Note: the PDK is modified. The flow below ran on ASAP7 with modified .lib files, in which the cells' delays, pin capacitances and power were randomly rescaled. The results are therefore not those of the original ASAP7. The other PDK files (.lef, .gds, wire RC) are unchanged.

<file path="src/rtl/ahb_bm_input_stage.sv">
// AHB bus matrix master-side input stage.
// Holds an ungranted address phase and relays the slave data phase.
module ahb_bm_input_stage #(
  parameter int ADDR_WIDTH = 32
) (
  input  logic                  HCLK,
  input  logic                  HRESET,
  input  logic                  HSELS,
  input  logic [ADDR_WIDTH-1:0] HADDRS,
  input  logic [1:0]            HTRANSS,
  input  logic                  HWRITES,
  input  logic [2:0]            HSIZES,
  input  logic [2:0]            HBURSTS,
  input  logic [3:0]            HPROTS,
  input  logic                  HMASTLOCKS,
  input  logic                  HREADYS,
  output logic                  HREADYOUTS,
  output logic                  HRESPS,
  output logic                  req_port,
  input  logic                  grant_port,
  output logic [ADDR_WIDTH-1:0] HADDRM,
  output logic [1:0]            HTRANSM,
  output logic                  HWRITEM,
  output logic [2:0]            HSIZEM,
  output logic [2:0]            HBURSTM,
  output logic [3:0]            HPROTM,
  output logic                  HMASTLOCKM,
  input  logic                  HREADYM,
  input  logic                  HRESPM
);

  typedef struct packed {
    logic [ADDR_WIDTH-1:0] addr;
    logic [1:0]            trans;
    logic                  write;
    logic [2:0]            size;
    logic [2:0]            burst;
    logic [3:0]            prot;
    logic                  lock;
  } ap_t;

  ap_t  live;
  ap_t  hold_q;
  ap_t  mux;
  logic held;
  logic dphase;
  logic held_d;
  logic dphase_d;
  logic live_valid;
  logic accept;
  logic capture;

  assign live = '{
    addr:  HADDRS,
    trans: HTRANSS,
    write: HWRITES,
    size:  HSIZES,
    burst: HBURSTS,
    prot:  HPROTS,
    lock:  HMASTLOCKS
  };

  assign live_valid = HSELS & HREADYS & HTRANSS[1];

  always_comb begin
    mux = live;
    if (held) begin
      mux = hold_q;
    end else if (!live_valid) begin
      mux.trans = 2'b00;
    end
  end

  assign accept  = grant_port & HREADYM & mux.trans[1];
  assign capture = live_valid & ~accept;

  always_ff @(posedge HCLK) begin
    if (HRESET) begin
      held   <= 1'b0;
      dphase <= 1'b0;
      hold_q <= '0;
    end else begin
      held   <= held_d;
      dphase <= dphase_d;
      if (capture) begin
        hold_q <= live;
      end
    end
  end

  always_comb begin
    held_d   = held;
    dphase_d = dphase;
    if (capture) begin
      held_d = 1'b1;
    end else if (held && accept) begin
      held_d = 1'b0;
    end
    if (accept) begin
      dphase_d = 1'b1;
    end else if (HREADYM) begin
      dphase_d = 1'b0;
    end
  end

  always_comb begin
    HREADYOUTS = dphase ? HREADYM : ~held;
    HRESPS     = dphase & HRESPM;
    req_port   = held | live_valid;
    HADDRM     = mux.addr;
    HTRANSM    = mux.trans;
    HWRITEM    = mux.write;
    HSIZEM     = mux.size;
    HBURSTM    = mux.burst;
    HPROTM     = mux.prot;
    HMASTLOCKM = mux.lock;
  end

  // a beat is either waiting for its grant or in its data phase, never both
  illegal_state: assert property (
    @(posedge HCLK) disable iff (HRESET) !(held && dphase)
  );

endmodule

</file>
<file path="config.mk">
export PLATFORM = asap7
export DESIGN_NAME = ahb_bm_input_stage
export DESIGN_NICKNAME = d
export VERILOG_FILES = /design/src/rtl/ahb_bm_input_stage.sv
export SDC_FILE = /design/constraint.sdc
export NUM_CORES = 1
export LEC_CHECK = 0
export BUFFER_PORTS_ARGS = -buffer_cell BUFx4_ASAP7_75t_R
export CAP_MARGIN = 20
export CORE_AREA = 1.2 1.2 10.6 10.8
export CORNER = WC
export CTS_CLUSTER_SIZE = 24
export DETAILED_ROUTE_END_ITERATION = 6
export DIE_AREA = 0 0 11.8 12
export GPL_TIMING_DRIVEN = 0
export PLACE_DENSITY = 0.8
export SYNTH_ARGS = -nofsm -noshare
export SYNTH_HDL_FRONTEND = slang
export SYNTH_SLANG_ARGS = --single-unit
export WC_NLDM_LIB_FILES = /design/modified/asap7sc7p5t_AO_RVT_SS_nldm_211120.lib /design/modified/asap7sc7p5t_INVBUF_RVT_SS_nldm_220122.lib /design/modified/asap7sc7p5t_OA_RVT_SS_nldm_211120.lib /design/modified/asap7sc7p5t_SIMPLE_RVT_SS_nldm_211120.lib /design/modified/asap7sc7p5t_SEQ_RVT_SS_nldm_220123.lib
</file>
<file path="constraint.sdc">
# times in ps, capacitances in fF
create_clock -name HCLK -period 290 [get_ports HCLK]
set_input_delay 14.5 -clock HCLK [delete_from_list [all_inputs] [get_ports HCLK]]
set_output_delay 14.5 -clock HCLK [all_outputs]
set_load 3 [all_outputs]
</file>
<file path="asap7_excerpts/config.mk">
# From asap7/config.mk (excerpt)
# The design's config.mk overrides what is set with ?=.
export DONT_USE_CELLS          = *x1p*_ASAP7* *xp*_ASAP7*
export DONT_USE_CELLS          += SDF* ICG*
export IO_PLACER_H             ?= M4
export IO_PLACER_V             ?= M5
export PLACE_DENSITY ?= 0.60
export MIN_ROUTING_LAYER       ?= M2
export MIN_CLK_ROUTING_LAYER   ?= M4
export MAX_ROUTING_LAYER       ?= M7
</file>
<file path="asap7_excerpts/tech.lef">
# From asap7/lef/asap7_tech_1x_201209.lef (excerpt)
LAYER M1
  TYPE ROUTING ;
  DIRECTION VERTICAL ;
  PITCH 0.036 ;
  WIDTH 0.018 ;
END M1
LAYER M2
  TYPE ROUTING ;
  DIRECTION HORIZONTAL ;
  WIDTH 0.018 ;
  PITCH 0.045 0.036 ;
END M2
LAYER M3
  TYPE ROUTING ;
  DIRECTION VERTICAL ;
  PITCH 0.036 ;
  WIDTH 0.018 ;
END M3
LAYER M4
  TYPE ROUTING ;
  DIRECTION HORIZONTAL ;
  PITCH 0.048 ;
  WIDTH 0.024 ;
END M4
LAYER M5
  TYPE ROUTING ;
  DIRECTION VERTICAL ;
  PITCH 0.048 ;
  WIDTH 0.024 ;
END M5
LAYER M6
  TYPE ROUTING ;
  DIRECTION HORIZONTAL ;
  PITCH 0.064 ;
  WIDTH 0.032 ;
END M6
LAYER M7
  TYPE ROUTING ;
  DIRECTION VERTICAL ;
  PITCH 0.064 ;
  WIDTH 0.032 ;
  TYPE ROUTING ;
  DIRECTION VERTICAL ;
END M7
# From asap7/lef/asap7sc7p5t_28_R_1x_220121a.lef (excerpt)
SITE asap7sc7p5t
  CLASS CORE ;
  SIZE 0.054 BY 0.270 ;
END asap7sc7p5t
</file>
<file path="asap7_excerpts/setRC.tcl">
# From asap7/setRC.tcl (excerpt)
# Resistance in kohm and capacitance in fF, per um of wire. Final timing uses extracted values instead.
set_layer_rc -layer M2 -resistance 4.62311E-02 -capacitance 1.84542E-01
set_layer_rc -layer M3 -resistance 3.63251E-02 -capacitance 1.53955E-01
set_layer_rc -layer M4 -resistance 2.03083E-02 -capacitance 1.89434E-01
set_layer_rc -layer M5 -resistance 1.93005E-02 -capacitance 1.71593E-01
set_layer_rc -layer M6 -resistance 1.18619E-02 -capacitance 1.76146E-01
set_layer_rc -layer M7 -resistance 1.25311E-02 -capacitance 1.47030E-01
set_wire_rc -signal -resistance 3.23151E-02 -capacitance 1.73323E-01
set_wire_rc -clock -resistance 5.13971E-02 -capacitance 1.44549E-01
</file>
<file path="asap7_excerpts/modified/cells.lib">
/* modified .lib: these are not the original PDK's values */
/* An excerpt, not the whole library; the values are the modified ones that the flow read. Cells:
   for some kinds of gate, the type with the most instances after synthesis of run 1. Some cells of
   the worst setup path after synthesis of run 1 are included. Some of that path's arcs have their
   delay table, with only the index points near the path's slews and loads. The other tables are
   samples, cut to their first index points. Units and nominal conditions, the same in each file,
   are given once. Other cells, attributes and tables are omitted. */
/* /design/modified/asap7sc7p5t_AO_RVT_SS_nldm_211120.lib (modified) */
library (asap7sc7p5t_AO_RVT_SS_nldm_211120) {
  delay_model : table_lookup;
  capacitive_load_unit (1,ff);
  leakage_power_unit : "1pW";
  time_unit : "1ps";
  voltage_unit : "1V";
  input_threshold_pct_fall : 50;
  input_threshold_pct_rise : 50;
  nom_voltage : 0.63;
  output_threshold_pct_fall : 50;
  output_threshold_pct_rise : 50;
  slew_lower_threshold_pct_fall : 10;
  slew_lower_threshold_pct_rise : 10;
  slew_upper_threshold_pct_fall : 90;
  slew_upper_threshold_pct_rise : 90;
  lu_table_template (delay_template_7x7_x1) {
    variable_1 : input_net_transition;
    variable_2 : total_output_net_capacitance;
  }
  cell (AO21x1_ASAP7_75t_R) {
    area : 0.08748;
    leakage_power () {
      value : 1802.99;
    }
    pin (Y) {
      direction : output;
      function : "(A1 * A2) + (B)";
      timing () {
        related_pin : "A1";
        timing_sense : positive_unate;
        timing_type : combinational;
        cell_fall (delay_template_7x7_x1) {
          index_1 ("5, 10, 20");
          index_2 ("0.72, 1.44");
          values ( \
            "30.8428, 35.6427", \
            "32.29, 37.1476", \
            "35.3091, 40.1086" \
          );
        }
      }
    }
    pin (A1) {
      direction : input;
      capacitance : 0.607117;
    }
    pin (A2) {
      direction : input;
      capacitance : 0.623337;
    }
    pin (B) {
      direction : input;
      capacitance : 0.624386;
    }
  }
}
/* /design/modified/asap7sc7p5t_INVBUF_RVT_SS_nldm_220122.lib (modified) */
library (asap7sc7p5t_INVBUF_RVT_SS_nldm_211120) {
  lu_table_template (delay_template_7x7_x1) {
    variable_1 : input_net_transition;
    variable_2 : total_output_net_capacitance;
  }
  power_lut_template (power_template_7x7_x1) {
    variable_1 : input_transition_time;
    variable_2 : total_output_net_capacitance;
  }
  cell (BUFx2_ASAP7_75t_R) {
    area : 0.0729;
    pin (Y) {
      direction : output;
      function : "A";
      timing () {
        related_pin : "A";
        timing_sense : positive_unate;
        timing_type : combinational;
        cell_rise (delay_template_7x7_x1) {
          index_1 ("10, 20, 40, 80");
          index_2 ("2.88, 5.76");
          values ( \
            "23.4029, 30.4782", \
            "26.0261, 33.1815", \
            "31.077, 38.2391", \
            "38.729, 45.9849" \
          );
        }
      }
    }
    pin (A) {
      direction : input;
      capacitance : 0.491305;
    }
  }
  cell (BUFx6f_ASAP7_75t_R) {
    area : 0.1458;
    leakage_power () {
      value : 8769.45;
    }
    pin (Y) {
      direction : output;
      function : "A";
      timing () {
        related_pin : "A";
        timing_sense : positive_unate;
        timing_type : combinational;
        cell_rise (delay_template_7x7_x1) {
          index_1 ("5, 10, 20");
          index_2 ("2.88, 5.76, 11.52");
          values ( \
            "15.1948, 17.9978, 22.9709", \
            "16.6022, 19.4529, 24.3846", \
            "19.3068, 22.0864, 27.0175" \
          );
        }
      }
      internal_power () {
        related_pin : "A";
        rise_power (power_template_7x7_x1) {
          index_1 ("5, 10, 20");
          index_2 ("2.88, 5.76, 11.52");
          values ( \
            "0.358, 0.373237, 0.38748", \
            "0.353808, 0.368736, 0.383162", \
            "0.34355, 0.355907, 0.363594" \
          );
        }
      }
    }
    pin (A) {
      direction : input;
      capacitance : 1.08566;
    }
  }
  cell (INVx1_ASAP7_75t_R) {
    area : 0.04374;
    leakage_power () {
      value : 862.733;
    }
    pin (Y) {
      direction : output;
      function : "!A";
    }
    pin (A) {
      direction : input;
      capacitance : 0.509314;
    }
  }
  cell (INVx2_ASAP7_75t_R) {
    area : 0.05832;
    pin (Y) {
      direction : output;
      function : "!A";
      timing () {
        related_pin : "A";
        timing_sense : negative_unate;
        timing_type : combinational;
        cell_fall (delay_template_7x7_x1) {
          index_1 ("40, 80, 160");
          index_2 ("1.44, 2.88");
          values ( \
            "9.56889, 12.7863", \
            "12.9173, 17.4893", \
            "17.383, 23.6813" \
          );
        }
      }
    }
    pin (A) {
      direction : input;
      capacitance : 0.976237;
    }
  }
}
/* /design/modified/asap7sc7p5t_OA_RVT_SS_nldm_211120.lib (modified) */
library (asap7sc7p5t_OA_RVT_SS_nldm_211120) {
  lu_table_template (delay_template_7x7_x1) {
    variable_1 : input_net_transition;
    variable_2 : total_output_net_capacitance;
  }
  power_lut_template (power_template_7x7_x1) {
    variable_1 : input_transition_time;
    variable_2 : total_output_net_capacitance;
  }
  cell (OA211x2_ASAP7_75t_R) {
    area : 0.11664;
    pin (Y) {
      direction : output;
      function : "(A1 * B * C) + (A2 * B * C)";
      timing () {
        related_pin : "A2";
        timing_sense : positive_unate;
        timing_type : combinational;
        cell_rise (delay_template_7x7_x1) {
          index_1 ("20, 40");
          index_2 ("1.44, 2.88");
          values ( \
            "23.263, 26.8888", \
            "26.7809, 30.3971" \
          );
        }
      }
    }
    pin (A1) {
      direction : input;
      capacitance : 0.380115;
    }
    pin (A2) {
      direction : input;
      capacitance : 0.404379;
    }
    pin (B) {
      direction : input;
      capacitance : 0.306551;
    }
    pin (C) {
      direction : input;
      capacitance : 0.315131;
    }
  }
  cell (OA21x2_ASAP7_75t_R) {
    area : 0.10206;
    leakage_power () {
      value : 4791.71;
    }
    pin (Y) {
      direction : output;
      function : "(A1 * B) + (A2 * B)";
      internal_power () {
        related_pin : "B";
        when : "(!A1 * A2)";
        rise_power (power_template_7x7_x1) {
          index_1 ("5, 10, 20");
          index_2 ("1.44, 2.88");
          values ( \
            "0.14729, 0.15376", \
            "0.145229, 0.151471", \
            "0.141748, 0.147401" \
          );
        }
      }
    }
    pin (A1) {
      direction : input;
      capacitance : 0.430924;
    }
    pin (A2) {
      direction : input;
      capacitance : 0.456056;
    }
    pin (B) {
      direction : input;
      capacitance : 0.446551;
    }
  }
}
/* /design/modified/asap7sc7p5t_SIMPLE_RVT_SS_nldm_211120.lib (modified) */
library (asap7sc7p5t_SIMPLE_RVT_SS_nldm_211120) {
  lu_table_template (delay_template_7x7_x1) {
    variable_1 : input_net_transition;
    variable_2 : total_output_net_capacitance;
  }
  cell (AND2x2_ASAP7_75t_R) {
    area : 0.08748;
    leakage_power () {
      value : 3952.31;
    }
    pin (Y) {
      direction : output;
      function : "(A * B)";
      timing () {
        related_pin : "A";
        timing_sense : positive_unate;
        timing_type : combinational;
        cell_rise (delay_template_7x7_x1) {
          index_1 ("5, 10");
          index_2 ("1.44, 2.88");
          values ( \
            "21.2487, 25.5093", \
            "22.3195, 26.578" \
          );
        }
      }
    }
    pin (A) {
      direction : input;
      capacitance : 0.438546;
    }
    pin (B) {
      direction : input;
      capacitance : 0.48058;
    }
  }
  cell (NAND2x1_ASAP7_75t_R) {
    area : 0.08748;
    leakage_power () {
      value : 1142.29;
    }
    pin (Y) {
      direction : output;
      function : "(!A) + (!B)";
      timing () {
        related_pin : "B";
        timing_sense : negative_unate;
        timing_type : combinational;
        cell_rise (delay_template_7x7_x1) {
          index_1 ("10, 20, 40, 80");
          index_2 ("2.88, 5.76");
          values ( \
            "16.7341, 27.6971", \
            "18.8015, 29.8289", \
            "23.1413, 34.1187", \
            "31.049, 42.9427" \
          );
        }
      }
    }
    pin (A) {
      direction : input;
      capacitance : 0.906401;
    }
    pin (B) {
      direction : input;
      capacitance : 0.905955;
    }
  }
  cell (NOR2x1_ASAP7_75t_R) {
    area : 0.08748;
    leakage_power () {
      value : 1636.56;
    }
    pin (Y) {
      direction : output;
      function : "(!A * !B)";
      timing () {
        related_pin : "A";
        timing_sense : negative_unate;
        timing_type : combinational;
        cell_rise (delay_template_7x7_x1) {
          index_1 ("5, 10, 20");
          index_2 ("0.72, 1.44");
          values ( \
            "9.62184, 12.8304", \
            "10.748, 13.9804", \
            "12.6975, 15.954" \
          );
        }
      }
    }
    pin (A) {
      direction : input;
      capacitance : 0.874391;
    }
    pin (B) {
      direction : input;
      capacitance : 0.888758;
    }
  }
  cell (OR2x2_ASAP7_75t_R) {
    area : 0.08748;
    leakage_power () {
      value : 3393.5;
    }
    pin (Y) {
      direction : output;
      function : "(A) + (B)";
      timing () {
        related_pin : "A";
        timing_sense : positive_unate;
        timing_type : combinational;
        cell_rise (delay_template_7x7_x1) {
          index_1 ("5, 10, 20");
          index_2 ("1.44, 2.88");
          values ( \
            "16.1679, 19.4566", \
            "17.335, 20.6206", \
            "19.5464, 22.8235" \
          );
        }
      }
    }
    pin (A) {
      direction : input;
      capacitance : 0.529798;
    }
    pin (B) {
      direction : input;
      capacitance : 0.54524;
    }
  }
}
/* /design/modified/asap7sc7p5t_SEQ_RVT_SS_nldm_220123.lib (modified) */
library (asap7sc7p5t_SEQ_RVT_SS_nldm_220123) {
  lu_table_template (delay_template_7x7) {
    variable_1 : input_net_transition;
    variable_2 : total_output_net_capacitance;
  }
  power_lut_template (passive_power_template_7x1) {
    variable_1 : input_transition_time;
  }
  cell (DFFHQNx1_ASAP7_75t_R) {
    area : 0.2916;
    leakage_power () {
      value : 3337.13;
    }
    pin (QN) {
      direction : output;
      function : "IQN";
      timing () {
        related_pin : "CLK";
        timing_sense : non_unate;
        timing_type : rising_edge;
        cell_rise (delay_template_7x7) {
          index_1 ("5, 10");
          index_2 ("2.88, 5.76");
          values ( \
            "76.5802, 94.7359", \
            "78.1349, 96.2873" \
          );
        }
      }
    }
    pin (CLK) {
      direction : input;
      capacitance : 0.46897;
      internal_power () {
        when : "(!D * !QN)";
        fall_power (passive_power_template_7x1) {
          index_1 ("5, 10, 20");
          values ( \
            "0.320424, 0.318931, 0.316022" \
          );
        }
      }
    }
    pin (D) {
      direction : input;
      capacitance : 0.550962;
    }
    ff (IQN,IQNN) {
      clocked_on : "CLK";
      next_state : "!D";
    }
  }
}
</file>
The following results are with the modified .lib, not the original.
### After elaboration in Yosys (flattened, before gate mapping)

Cells that the tools add are included.

| operators by class | value |
|---|---|
| mux-type cells | 9 |
| bitwise operators | 9 |
| reduce and logical (&&, ||, !) cells | 3 |

Operator list:

| cell | number |
|---|---|
| 2-to-1 mux 32 bit | 1 |
| 2-to-1 mux 12 bit | 1 |
| bitwise AND 1 bit | 6 |
| 2-to-1 mux 1 bit | 5 |
| 2-to-1 mux 2 bit | 2 |
| nonzero test 2 bit | 2 |
| NOT 1 bit | 2 |
| logical AND 1 bit | 1 |
| bitwise OR 1 bit | 1 |

| word-level totals | value |
|---|---|
| register bits | 48 |
| bits of input ports | 53 |
| output and inout bits | 49 |
| logic and storage cells | 30 |

### Longest topological paths before layout

Gate-level depths: netlist of run 1.

| logic depth | value |
|---|---|
| depth in word-level cells | 8 |
| gate-level depth with buffers | 7 |

### Worst setup path after synthesis of run 1

OpenSTA, ideal clock, no wires.

| path | value |
|---|---|
| path type | register -> register |
| start point | register held |
| end point | register hold_q[33] (netlist bit) |
| library setup time | 22.6 ps |
| arrival | 253.2 ps |
| required time | 267.4 ps |
| path slack | 14.2 ps |
| stages on the path, launching flop included | 8 |
| path buffers | 3 |
| clock period less this slack | 275.8 ps |
| cells stage by stage | DFFHQNx1 > INVx2 > AO21x1 > BUFx6f > NAND2x1 > BUFx2 > OA211x2 > BUFx6f |

| between the ends | value |
|---|---|
| longest elaborated chain between the ends | 4 |

RTL lines:

| item | RTL line | source |
|---|---|---|
| from (decl) | 45 | `logic held;` |
| from (signal assigned) | 83 | `held <= held_d;` |
| 2-to-1 mux 2 bit | 67 | `if (held) begin` |
| bitwise AND 1 bit | 74 | `assign accept = grant_port & HREADYM & mux.trans[1];` |
| NOT 1 bit | 75 | `assign capture = live_valid & ~accept;` |
| bitwise AND 1 bit | 75 |  |
| to (signal assigned) | 86 | `hold_q <= live;` |
| to (decl) | 43 | `ap_t hold_q;` |

Every way passes these cells.
A chain may end at the register's enable or synchronous reset.

### Final worst setup path of run 1

| path | value |
|---|---|
| start point | register held |
| end point | output port HADDRM[20] |

| between the ends | value |
|---|---|
| longest elaborated chain between the ends | 1 |

RTL lines:

| item | RTL line | source |
|---|---|---|
| 2-to-1 mux 32 bit | 67 |  |
| to (decl) | 21 | `output logic [ADDR_WIDTH-1:0] HADDRM,` |

Every way passes these cells.

### The excerpt's cells in the synthesized netlist of run 1

Cells by type:

| cell type | number | total area (µm²) |
|---|---|---|
| AO21x1 | 49 | 4.287 |
| INVx1 | 49 | 2.143 |
| DFFHQNx1 | 48 | 13.997 |
| OA21x2 | 47 | 4.797 |
| OA211x2 | 45 | 5.249 |
| NAND2x1 | 45 | 3.937 |
| BUFx6f | 41 | 5.978 |
| BUFx2 | 29 | 2.114 |
| AND2x2 | 4 | 0.350 |
| NOR2x1 | 1 | 0.087 |
| OR2x2 | 1 | 0.087 |
| INVx2 | 1 | 0.058 |
| types not in the excerpt (5) | 11 | 1.808 |
| total | 371 | 44.892 |

### Slew, load and delay along the worst setup path after synthesis of run 1

OpenSTA, ideal clock, no wires.

| start of the path | value |
|---|---|
| path type | register -> register |
| clock arrival at the launching flip-flop | 0.0 ps |

Arcs:

| cell type | timing arc | edge in and out | input transition (ps) | fanout | output load (fF) | cell delay (ps) |
|---|---|---|---|---|---|---|
| DFFHQNx1 | CLK to QN | rise to rise | 0.0 | 6 | 3.98 | 82.0 |
| INVx2 | A to Y | rise to fall | 63.3 | 3 | 1.62 | 12.0 |
| AO21x1 | A1 to Y | fall to fall | 12.6 | 1 | 1.08 | 35.5 |
| BUFx6f | A to Y | fall to fall | 20.0 | 10 | 12.46 | 28.6 |
| NAND2x1 | B to Y | fall to rise | 20.7 | 9 | 3.99 | 23.2 |
| BUFx2 | A to Y | rise to rise | 39.7 | 10 | 4.04 | 33.9 |
| OA211x2 | A2 to Y | rise to rise | 25.8 | 1 | 1.09 | 23.4 |
| BUFx6f | A to Y | rise to rise | 11.3 | 1 | 0.55 | 14.6 |

| at the end point | value |
|---|---|
| arrival | 253.2 ps |
| required time | 267.4 ps |
| path slack | 14.2 ps |

The following results are with the modified .lib, not the original.
==> impl_results.md, run 1 <==
- Vias after detailed routing: 3691
- Share of cells above drive strength 1: a little over three fifths
- Post-synthesis cell type count: 17
- RD Place Congestion: 0.536
- Port bufs: 101
- Reg2reg start: held
- First-pass GRT wire length: around 1700 um
- TritonCTS clock tree: built
- Vias per cell: between 6 and 7
- Largest net degree at the start of global routing: 14
- Worst setup margin: 9.93 ps
- Pint: 0.249 mW
- Drt wl/cell: about 1.7 um
- R2R depth: 7
- Status: completed
- Rows: 35
- Synth warn: 1
- Critical path's largest stage delay: around 84 ps
- Clk buf depth: 2
- Main synth FF type: DFFHQNx1
- Critical path origin: held
- Top Family by Delay on Critical Path: buffers and inverters
- Ranking of synthesized cells by area: DFFHQNx1, BUFx6f, OA211x2
- Hold Vio Cnt, Final: 0
- Yosys top cell area share: 31.2%
- Skew-Pair Late Insertion Delay: between 60 and 70 ps
- Worst hold start: HREADYM
- Starting DRT DRC Count: 57
- Worst slew pin tran: about 52 ps
- Crit share post-route: a little over nine tenths
- Clock Power Share: about a fifth
- Congestion Overflow GR: 0
- DRT Pass-1 Iters: 4
- Worst path cell trace: INVx2 -> BUFx12f -> BUFx6f -> NAND2x1 -> OA21x2 -> BUFx4
- # placed instances: around 540
- Final Skew: roughly 6.9 ps
- Die width: roughly 12 um
- Number of global-route vias before repair: between 3000 and 4000
- Ant. Diodes: 0
- WHS Path Cells: 4
- Yosys top cell by area: DFFHQNx1
- Largest fanout on the critical path: 10
- Die area: 142 um2
- Cts bufs inserted: 5
- Mapped Area: about 45 um2
- Tmin final: 280 ps
- Core ar.: between 80 and 90 um2
- Height of the die: around 12 um
- Critical Path Sink Type: output port
- # setup viols final: 0
- Clk sinks: 48
- Final cell count without fillers: 601
- Buffer and inverter count on the worst path: 4
- Achievable Freq: 3.57 GHz
- Htree depth: 2
- # IOs: 102
- Worst EP required: ~280 ps
- Setup slack, reg-to-reg: approximately 16 ps
- Max-cap violations: 0
- Critical-path top delay cell: DFFHQNx1
- Sequential fraction of the synthesis area: a little under a third
- Worst Setup Start Kind: flop
- Effective utilization at floorplan: approximately half
- RSZ-0062 raised after global routing: true
- Net count, final: 583
- DRC viols: 0
- HPWL after detailed placement: around 740 um
- Critical path arrival: between 200 and 300 ps
- Core Util, Final: between 70% and 80%
- Yosys reg bits: 48
- Routed WL: 1040 um
- FILL cells: just under 500
- Antenna Nets Post-Route: 0
- R2R Path End: hold_q[2]
- Reg power frac: between 30% and 40%
- Mean Syn Cell Area: 0.121 um2
- Syn-to-layout area delta: 39.4%
- M2 GRT Util: around a fifth
- Post-synth net total: 424
- Hold Crit Class: input pin to flop
- GR Util All Layers: under 10%
- DP Worst Slack: -13.8 ps
- Cell count after synthesis: approximately 370
- Fin. max-slew vios: 0
- GR peak layer: M2
- P_leak: between 1000 and 1500 nW
- Post-DP Area: 57.2 um2
- M4 GRT Util: under 10%
- Critical path start-end classification: flop to output port
- Normalized max-slew margin: 83.7%
- Comb power frac: a little under 50%
- Hold endpoint: dphase
- Worst IR Drop VDD: roughly 0.0020 V
- Psw: 0.129 mW
- M3 Usage GRT: 17.8%
- Switch share: approximately a third
- Clock Tree Root: BUFx2
- Asr flop ratio synth: 0%
- Final Instance Area: 62.6 um2
- Worst-path clk slew: a little over 50 ps
- Commonest cells in the synthesized netlist: AO21x1, INVx1, DFFHQNx1, OA21x2
- Pwr Density: slightly above 6000 nW/um2
kinds of logic after synthesis:
logic type | synth area share [%]
flip-flops | 31.2
AND/OR/NAND/NOR | 10.8
AO/OA/AOI/OAI | 32.5
buffers and inverters | 25.5
cell usage in the layout, fill, tap and decap left out, drive strengths merged:
cell type	n
AO22	2
INV	50
DFFHQN	48
NAND2	46
AO21	49
AND2	4
OA211	45
BUF	235
OA21	47
OR2	1
AND3	3
NOR2	1
power by group through the flow:
| stage | Clock, mW | Combinational, mW | Sequential, mW |
|---|---|---|---|
| after global routing | 0.0770 | 0.194 | 0.122 |
| after global placement | 0 | 0.171 | 0.126 |
| after floorplan | 0 | 0.114 | 0.126 |
| after detailed placement | 0 | 0.171 | 0.126 |
| after CTS | 0.0727 | 0.185 | 0.121 |
| final | 0.0716 | 0.186 | 0.121 |
routing by layer:
metal	vias up	routed length, um
M7	-	0
M4	62	95
M2	1898	398
M6	0	0
M5	0	58
M1	1498	-
M3	233	485
layout make-up:
| cell class | instances | area (um2) | share of cell area (%) |
|---|---|---|---|
| timing repair buffer | 152 | 14.1 | 22.5 |
| inverter | 50 | 2.20 | 3.52 |
| clock buffer | 8 | 0.627 | 1.00 |
| buffer | 75 | 10.1 | 16.2 |
| tap | 70 | 2.04 | 3.26 |
| multi-input combinational | 198 | 19.5 | 31.2 |
| sequential | 48 | 14.0 | 22.4 |
how the worst max path moves through the flow:
stage / endpoint / depth (start not counted)
finish: HADDRM[20] / 6
global route: HADDRM[20] / 6
CTS: HTRANSM[0] / 5
detailed placement: hold_q[40] / 7
global placement: hold_q[33] / 7
floorplan: hold_q[33] / 7
tightest hold or removal path: cells and delay by family:
kind            cells  cell delay [ps]
compound gates      2               50
buf+inv             2               29
metrics by stage:
step / setup TNS [ps] / total power [mW] / hold slack [ps]
after floorplan: 0 / 0.240 / 41.8
after global placement: -641 / 0.297 / 66.8
after detailed placement: -509 / 0.298 / 67.8
after CTS: 0 / 0.379 / 3.99
after global routing: -5.90 / 0.393 / 3.06
final: 0 / 0.379 / 6.37
flip-flops by register name (all words and copies together), names as in the netlist:
| name | count |
|---|---|
| hold_q | 46 |
| dphase | 1 |
| held | 1 |
what timing repair did:
| item | in CTS | in global routing |
|---|---|---|
| setup buffers | 2 | 0 |
| hold buffers | 49 | 0 |
| resized for setup | 20 | 11 |
| hold endpoints to repair | 47 | 0 |
| endpoints found under the setup margin | 85 | 85 |
Power figures use the tool's default switching activity.
==> inputs of run 2 (changes only) <==
==> constraint.sdc (replaced) <==
# times in ps, capacitances in fF
create_clock -name HCLK -period 290 [get_ports HCLK]
set_input_delay 58 -clock HCLK [delete_from_list [all_inputs] [get_ports HCLK]]
set_output_delay 58 -clock HCLK [all_outputs]
set_load 3 [all_outputs]
The following results are with the modified .lib, not the original.
==> impl_results.md, run 2 (synthesis results as in run 1) <==
- Status: finished, violations left (was completed)
- Violated checks: negative setup slack
- DRT Pass-1 Iters: 2 (was 4)
- Fin. max-slew vios: 0 (unchanged)
- Critical path arrival: 266 ps (about the same)
- Most frequent cells in the layout: BUFx6f, BUFx4, INVx1, AO21x1, DFFHQNx1 (was BUFx4, BUFx2, INVx1, AO21x1, DFFHQNx1)
- Crit share post-route: 112% (was 96.6%)
- Largest fanout on the critical path: 10 (unchanged)
- Cts bufs inserted: 5 (unchanged)
- Clk buf depth: 2 (unchanged)
- Antenna Nets Post-Route: 0 (unchanged)
- P_leak: 1610 nW (was 1500 nW)
- CTS Hold Buffers Added: 0 (was 49)
- Height of the die: 12 um (unchanged)
- Buffer and inverter count on the worst path: 4 (unchanged)
- Critical path start-end classification: flop to output port (unchanged)
- Die width: 11.8 um (unchanged)
- Max FFs per register: 46 (unchanged)
- Drt wl/cell: 1.81 um (was 1.73 um)
- Final Skew: 7.44 ps (was 6.86 ps)
- Critical-path top delay cell: DFFHQNx1 (unchanged)
- Syn-to-layout area delta: 41.5% (was 39.4%)
- Reg power frac: 30.4% (was 32.0%)
- Core ar.: 88.3 um2 (unchanged)
- Worst Setup Start Kind: flop (unchanged)
- Comb power frac: 52.0% (was 49.1%)
- Vias after detailed routing: 3448 (was 3691)
- Ant. Diodes: 0 (unchanged)
- First-pass GRT wire length: 1640 um (was 1720 um)
- Critical path's largest stage delay: 83 ps (was 84 ps)
- Core Util, Final: 72.0% (was 70.9%)
- Starting DRT DRC Count: 82 (was 57)
- Largest net degree at the start of global routing: 14 (unchanged)
- Number of global-route vias before repair: 3508 (was 3716)
- Critical Path Sink Type: output port (unchanged)
- Largest Register: hold_q (unchanged)
- Most used cell, CP: BUFx6f
- Normalized max-slew margin: 83.8% (was 83.7%)
- Final cell count without fillers: 556 (was 601)
- HPWL after detailed placement: 742 um (unchanged)
- Rows: 35 (unchanged)
- # IOs: 102 (unchanged)
- Switch share: 33.8% (was 34.1%)
- Largest registers: hold_q x46, dphase x1, held x1 (unchanged)
- Post-DP Area: 57.2 um2 (unchanged)
- Clock Power Share: 17.6% (was 18.9%)
- TritonCTS clock tree: built (unchanged)
- Port bufs: 101 (unchanged)
- Worst EP required: 232 ps (was 276 ps)
- DRC viols: 0 (unchanged)
- RSZ-0062 raised after global routing: true (unchanged)
- Hold Vio Cnt, Final: 0 (unchanged)
- Routed WL: 1010 um (was 1040 um)
- Commonest non-fill, non-tap cell in the layout: BUFx6f (was BUFx4)
- DP Worst Slack: -24.5 ps (was -13.8 ps)
- Worst IR Drop VDD: 0.00209 V (was 0.00197 V)
- Share of cells above drive strength 1: 63.2% (was 63.1%)
- Effective utilization at floorplan: 50.9% (unchanged)
- Hold slack final: 35.6 ps (was 6.37 ps)
- Worst path cell trace: INVx2 -> BUFx6f -> BUFx6f -> OA21x2 -> BUFx4 (was INVx2 -> BUFx12f -> BUFx6f -> NAND2x1 -> OA21x2 -> BUFx4)
- Skew-Pair Late Insertion Delay: 61 ps (about the same)
- Tot Pwr: 0.403 mW (was 0.379 mW)
- Clock Tree Root: BUFx2 (unchanged)
- Congestion Overflow GR: 0 (unchanged)
- RD Place Congestion: 0.536 (unchanged)
- Die area: 142 um2 (unchanged)
- Tmin final: 324 ps (was 280 ps)
- Achievable Freq: 3.08 GHz (was 3.57 GHz)
- Net count, final: 538 (was 583)
- Pwr Density: 6340 nW/um2 (was 6060 nW/um2)
- Worst slew pin tran: 51.7 ps (was 52.2 ps)
- Htree depth: 2 (unchanged)
- Vias per cell: 6.20 (was 6.14)
- Top Family by Delay on Critical Path: buffers and inverters (unchanged)
- Max-cap violations: 0 (unchanged)
- Final Instance Area: 63.5 um2 (was 62.6 um2)
- Worst setup margin: -34.5 ps (was 9.93 ps)
- Setup TNS: -1186 ps (was 0 ps)
- Clk sinks: 48 (unchanged)
- Hold Crit Class: input pin to flop (unchanged)
- GR Util All Layers: 8.70% (was 9.14%)
- Pint: 0.265 mW (was 0.249 mW)
- # setup viols final: 47 (was 0)
- # placed instances: 542 (unchanged)
- Psw: 0.136 mW (was 0.129 mW)
- Worst-path clk slew: 52 ps (was 51 ps)
==> run 2: cell types whose count changed in the layout (fill, tap and decap cells not counted), sizes merged <==
cell / previous run / this run
BUF: 235 / 190
==> run 2: per-layer routing <==
metal | global-route usage [%] | wire length [um] | vias up | part of all wire, %
M1 | - | - | 1408 | -
M2 | 19.4 | 383 | 1772 | 38
M3 | 16.6 | 464 | 205 | 46
M4 | 3.30 | 102 | 63 | 10
M5 | 3.26 | 55 | 0 | 5.5
M6 | 0 | 0 | 0 | 0
M7 | 0 | 0 | - | 0
==> run 2: timing repair <==
item                       4_1_cts  5_1_grt
setup buffers                    2        1
setup endpoints to repair       87       47
resized for setup               96       65
cloned                           2        2
pin swaps                        1        1
==> run 2: layout make-up <==
cell class | instances | area (um2)
Sequential cell | 48 | 14.0
Fill cell | 471 | 24.7
Tap cell | 70 | 2.04
Multi-Input combinational cell | 198 | 20.6
Clock buffer | 8 | 0.627
Timing Repair Buffer | 107 | 13.3
Inverter | 50 | 2.20
Buffer | 75 | 10.8
==> run 2: worst paths after layout <==
kind | start | to | slack, ps | cells past startpoint
max | held | HADDRM[14] | -34 | 5
min | grant_port | hold_q[13] | 36 | 4
max reg2reg | held | hold_q[3] | 8 | 7
min reg2reg | hold_q[13] | hold_q[13] | 82 | 2
==> run 2: worst reg2reg max path, stage delays in order, from the launching register on <==
cell      delay [ps]
DFFHQNx1          83
INVx2             16
AO21x1            38
BUFx6f            30
NAND2x2           22
BUFx2             37
OA211x2           26
BUFx6f            15
==> run 2: power groups by stage <==
| stage | clock network, mW | logic [mW] | registers [mW] |
|---|---|---|---|
| 3_5_place_dp | 0 | 0.171 | 0.126 |
| 2_1_floorplan | 0 | 0.114 | 0.126 |
| 6_report | 0.0710 | 0.209 | 0.123 |
| 5_1_grt | 0.0770 | 0.217 | 0.123 |
| 3_3_place_gp | 0 | 0.171 | 0.126 |
| 4_1_cts | 0.0727 | 0.193 | 0.122 |
==> inputs of run 3 (changes only) <==
- GPL_TIMING_DRIVEN: 0 -> not set
The following results are with the modified .lib, not the original.
==> impl_results.md, run 3 (synthesis results as in run 1) <==
- Status: finished, violations left (unchanged)
- Violated checks: negative setup slack (unchanged)
- Commonest non-fill, non-tap cell in the layout: BUFx4 (was BUFx6f)
- First-pass GRT wire length: 1480 um (was 1640 um)
- Height of the die: 12 um (unchanged)
- Final Skew: 6.19 ps (was 7.44 ps)
- Buffer and inverter count on the worst path: 2 (was 4)
- P_leak: 1370 nW (was 1610 nW)
- Core Util, Final: 67.9% (was 72.0%)
- # setup viols final: 93 (was 47)
- Worst path cell trace: BUFx3 -> AND3x1 -> AO21x1 -> BUFx4f (was INVx2 -> BUFx6f -> BUFx6f -> OA21x2 -> BUFx4)
- # placed instances: 480 (was 542)
- Largest registers: hold_q x46, dphase x1, held x1 (unchanged)
- Antenna Nets Post-Route: 0 (unchanged)
- Rows: 35 (unchanged)
- Achievable Freq: 3.17 GHz (was 3.08 GHz)
- Clock Power Share: 16.9% (was 17.6%)
- Vias per cell: 6.53 (was 6.20)
- Crit share post-route: 109% (was 112%)
- Starting DRT DRC Count: 87 (was 82)
- Top Family by Delay on Critical Path: flip-flops (was buffers and inverters)
- Routed WL: 1000 um (was 1010 um)
- Vias after detailed routing: 3416 (was 3448)
- Clk buf depth: 2 (unchanged)
- Net count, final: 506 (was 538)
- DRC viols: 0 (unchanged)
- Fin. max-slew vios: 0 (unchanged)
- Ant. Diodes: 0 (unchanged)
- Largest net degree at the start of global routing: 49 (was 14)
- Die area: 142 um2 (unchanged)
- Congestion Overflow GR: 0 (unchanged)
- Critical Path Sink Type: output port (unchanged)
- Reg power frac: 31.8% (was 30.4%)
- Hold Vio Cnt, Final: 0 (unchanged)
- RSZ-0062 raised after global routing: true (unchanged)
- Port bufs: 101 (unchanged)
- Largest fanout on the critical path: 5 (was 10)
- Max FFs per register: 46 (unchanged)
- Critical path arrival: 257 ps (was 266 ps)
- Drt wl/cell: 1.91 um (was 1.81 um)
- Critical-path top delay cell: DFFHQNx1 (unchanged)
- DP Worst Slack: 19.7 ps (was -24.5 ps)
- Worst IR Drop VDD: 0.00279 V (was 0.00209 V)
- Hold Crit Class: input pin to flop (unchanged)
- Switch share: 35.5% (was 33.8%)
- Wire length on M3: 474 um (was 464 um)
- Critical path's largest stage delay: 81 ps (was 83 ps)
- DRT Pass-1 Iters: 4 (was 2)
- Htree depth: 2 (unchanged)
- Worst EP required: 232 ps (about the same)
- Clock Tree Root: BUFx2 (unchanged)
- Psw: 0.137 mW (was 0.136 mW)
- Syn-to-layout area delta: 33.5% (was 41.5%)
- Comb power frac: 51.3% (was 52.0%)
- Final Instance Area: 59.9 um2 (was 63.5 um2)
- Normalized max-slew margin: 69.1% (was 83.8%)
- RD Place Congestion: 0.519 (was 0.536)
- Pint: 0.248 mW (was 0.265 mW)
- Critical path start-end classification: flop to output port (unchanged)
- Post-DP Area: 49.5 um2 (was 57.2 um2)
- Skew-Pair Late Insertion Delay: 60 ps (was 61 ps)
- Pwr Density: 6450 nW/um2 (was 6340 nW/um2)
- Largest Register: hold_q (unchanged)
- Worst setup margin: -25.3 ps (was -34.5 ps)
- Clk sinks: 48 (unchanged)
- Worst slew pin tran: 98.9 ps (was 51.7 ps)
- Tmin final: 315 ps (was 324 ps)
- Cts bufs inserted: 5 (unchanged)
- Worst Setup Start Kind: flop (unchanged)
- Share of cells above drive strength 1: 62.0% (was 63.2%)
- Max-cap violations: 0 (unchanged)
- Number of global-route vias before repair: 3215 (was 3508)
- M4 wire length: 121 um (was 102 um)
- Core ar.: 88.3 um2 (unchanged)
- GR Util All Layers: 7.79% (was 8.70%)
- TritonCTS clock tree: built (unchanged)
- Die width: 11.8 um (unchanged)
- Most frequent cells in the layout: BUFx4, INVx1, AO21x1, DFFHQNx1, OA21x2 (was BUFx6f, BUFx4, INVx1, AO21x1, DFFHQNx1)
- # IOs: 102 (unchanged)
- M2 wire length: 349 um (was 383 um)
- Final cell count without fillers: 523 (was 556)
- HPWL after detailed placement: 598 um (was 742 um)
- Worst-path clk slew: 55 ps (was 52 ps)
- Effective utilization at floorplan: 50.9% (unchanged)
run 3: cell count changes in the layout (fill, tap and decap cells not counted), moves of 2 or more:
cell     change
NAND2x1      -5
NAND2x2      +5
BUFx4f      +21
BUFx12f      +3
BUFx6f      -46
BUFx2       -17
BUFx3        +4
INVx4        +2
run 3: power groups by stage:
stage                     clock network [mW]  logic [mW]  registers [mW]
after floorplan                            0       0.114           0.126
final                                 0.0655       0.198           0.123
after CTS                             0.0665       0.188           0.123
after detailed placement                   0       0.149           0.126
after global placement                     0       0.149           0.126
after global routing                  0.0705       0.206           0.123
run 3: repair_timing:
item / 4_1_cts / 5_1_grt
cloned: 10 / 10
setup endpoints to repair: 48 / 90
setup buffers: 5 / 11
hold buffers: 0 / 0
pin swaps: 6 / 3
resized for setup: 131 / 41
run 3: path summary, 6_finish.rpt:
check	cells past startpoint	from	end	slack, ps
setup / recovery	4	held	HTRANSM[0]	-25
hold / removal	2	HADDRS[20]	hold_q[34]	21
setup reg to reg	9	held	hold_q[18]	-24
hold reg to reg	2	hold_q[13]	hold_q[13]	88
run 3: area by class of cell:
class | count | area (um2)
clock buffer | 5 | 0.365
timing repair buffer | 150 | 20.2
fill | 440 | 28.3
multi-input combinational | 198 | 20.9
sequential | 48 | 14.0
clock inverter | 2 | 0.175
tap | 70 | 2.04
inverter | 50 | 2.20
run 3: stage by stage:
| stage | total power, mW | setup TNS [ps] | hold WS, ps |
|---|---|---|---|
| 2_1_floorplan | 0.240 | 0 | 78.9 |
| 3_3_place_gp | 0.275 | 0 | 82.4 |
| 3_5_place_dp | 0.276 | 0 | 83.3 |
| 4_1_cts | 0.377 | -968 | 20.5 |
| 5_1_grt | 0.399 | -2453 | 15.3 |
| 6_report | 0.386 | -1865 | 21.0 |
run 3: per-layer routing:
| layer | vias to the layer above | global-route usage [%] | share of wire (%) |
|---|---|---|---|
| M4 | 57 | 3.82 | 12 |
| M6 | 0 | 0 | 0 |
| M7 | - | 0 | 0 |
| M3 | 234 | 15.3 | 47 |
| M5 | 0 | 3.06 | 5.6 |
| M1 | 1343 | - | - |
| M2 | 1782 | 16.0 | 35 |
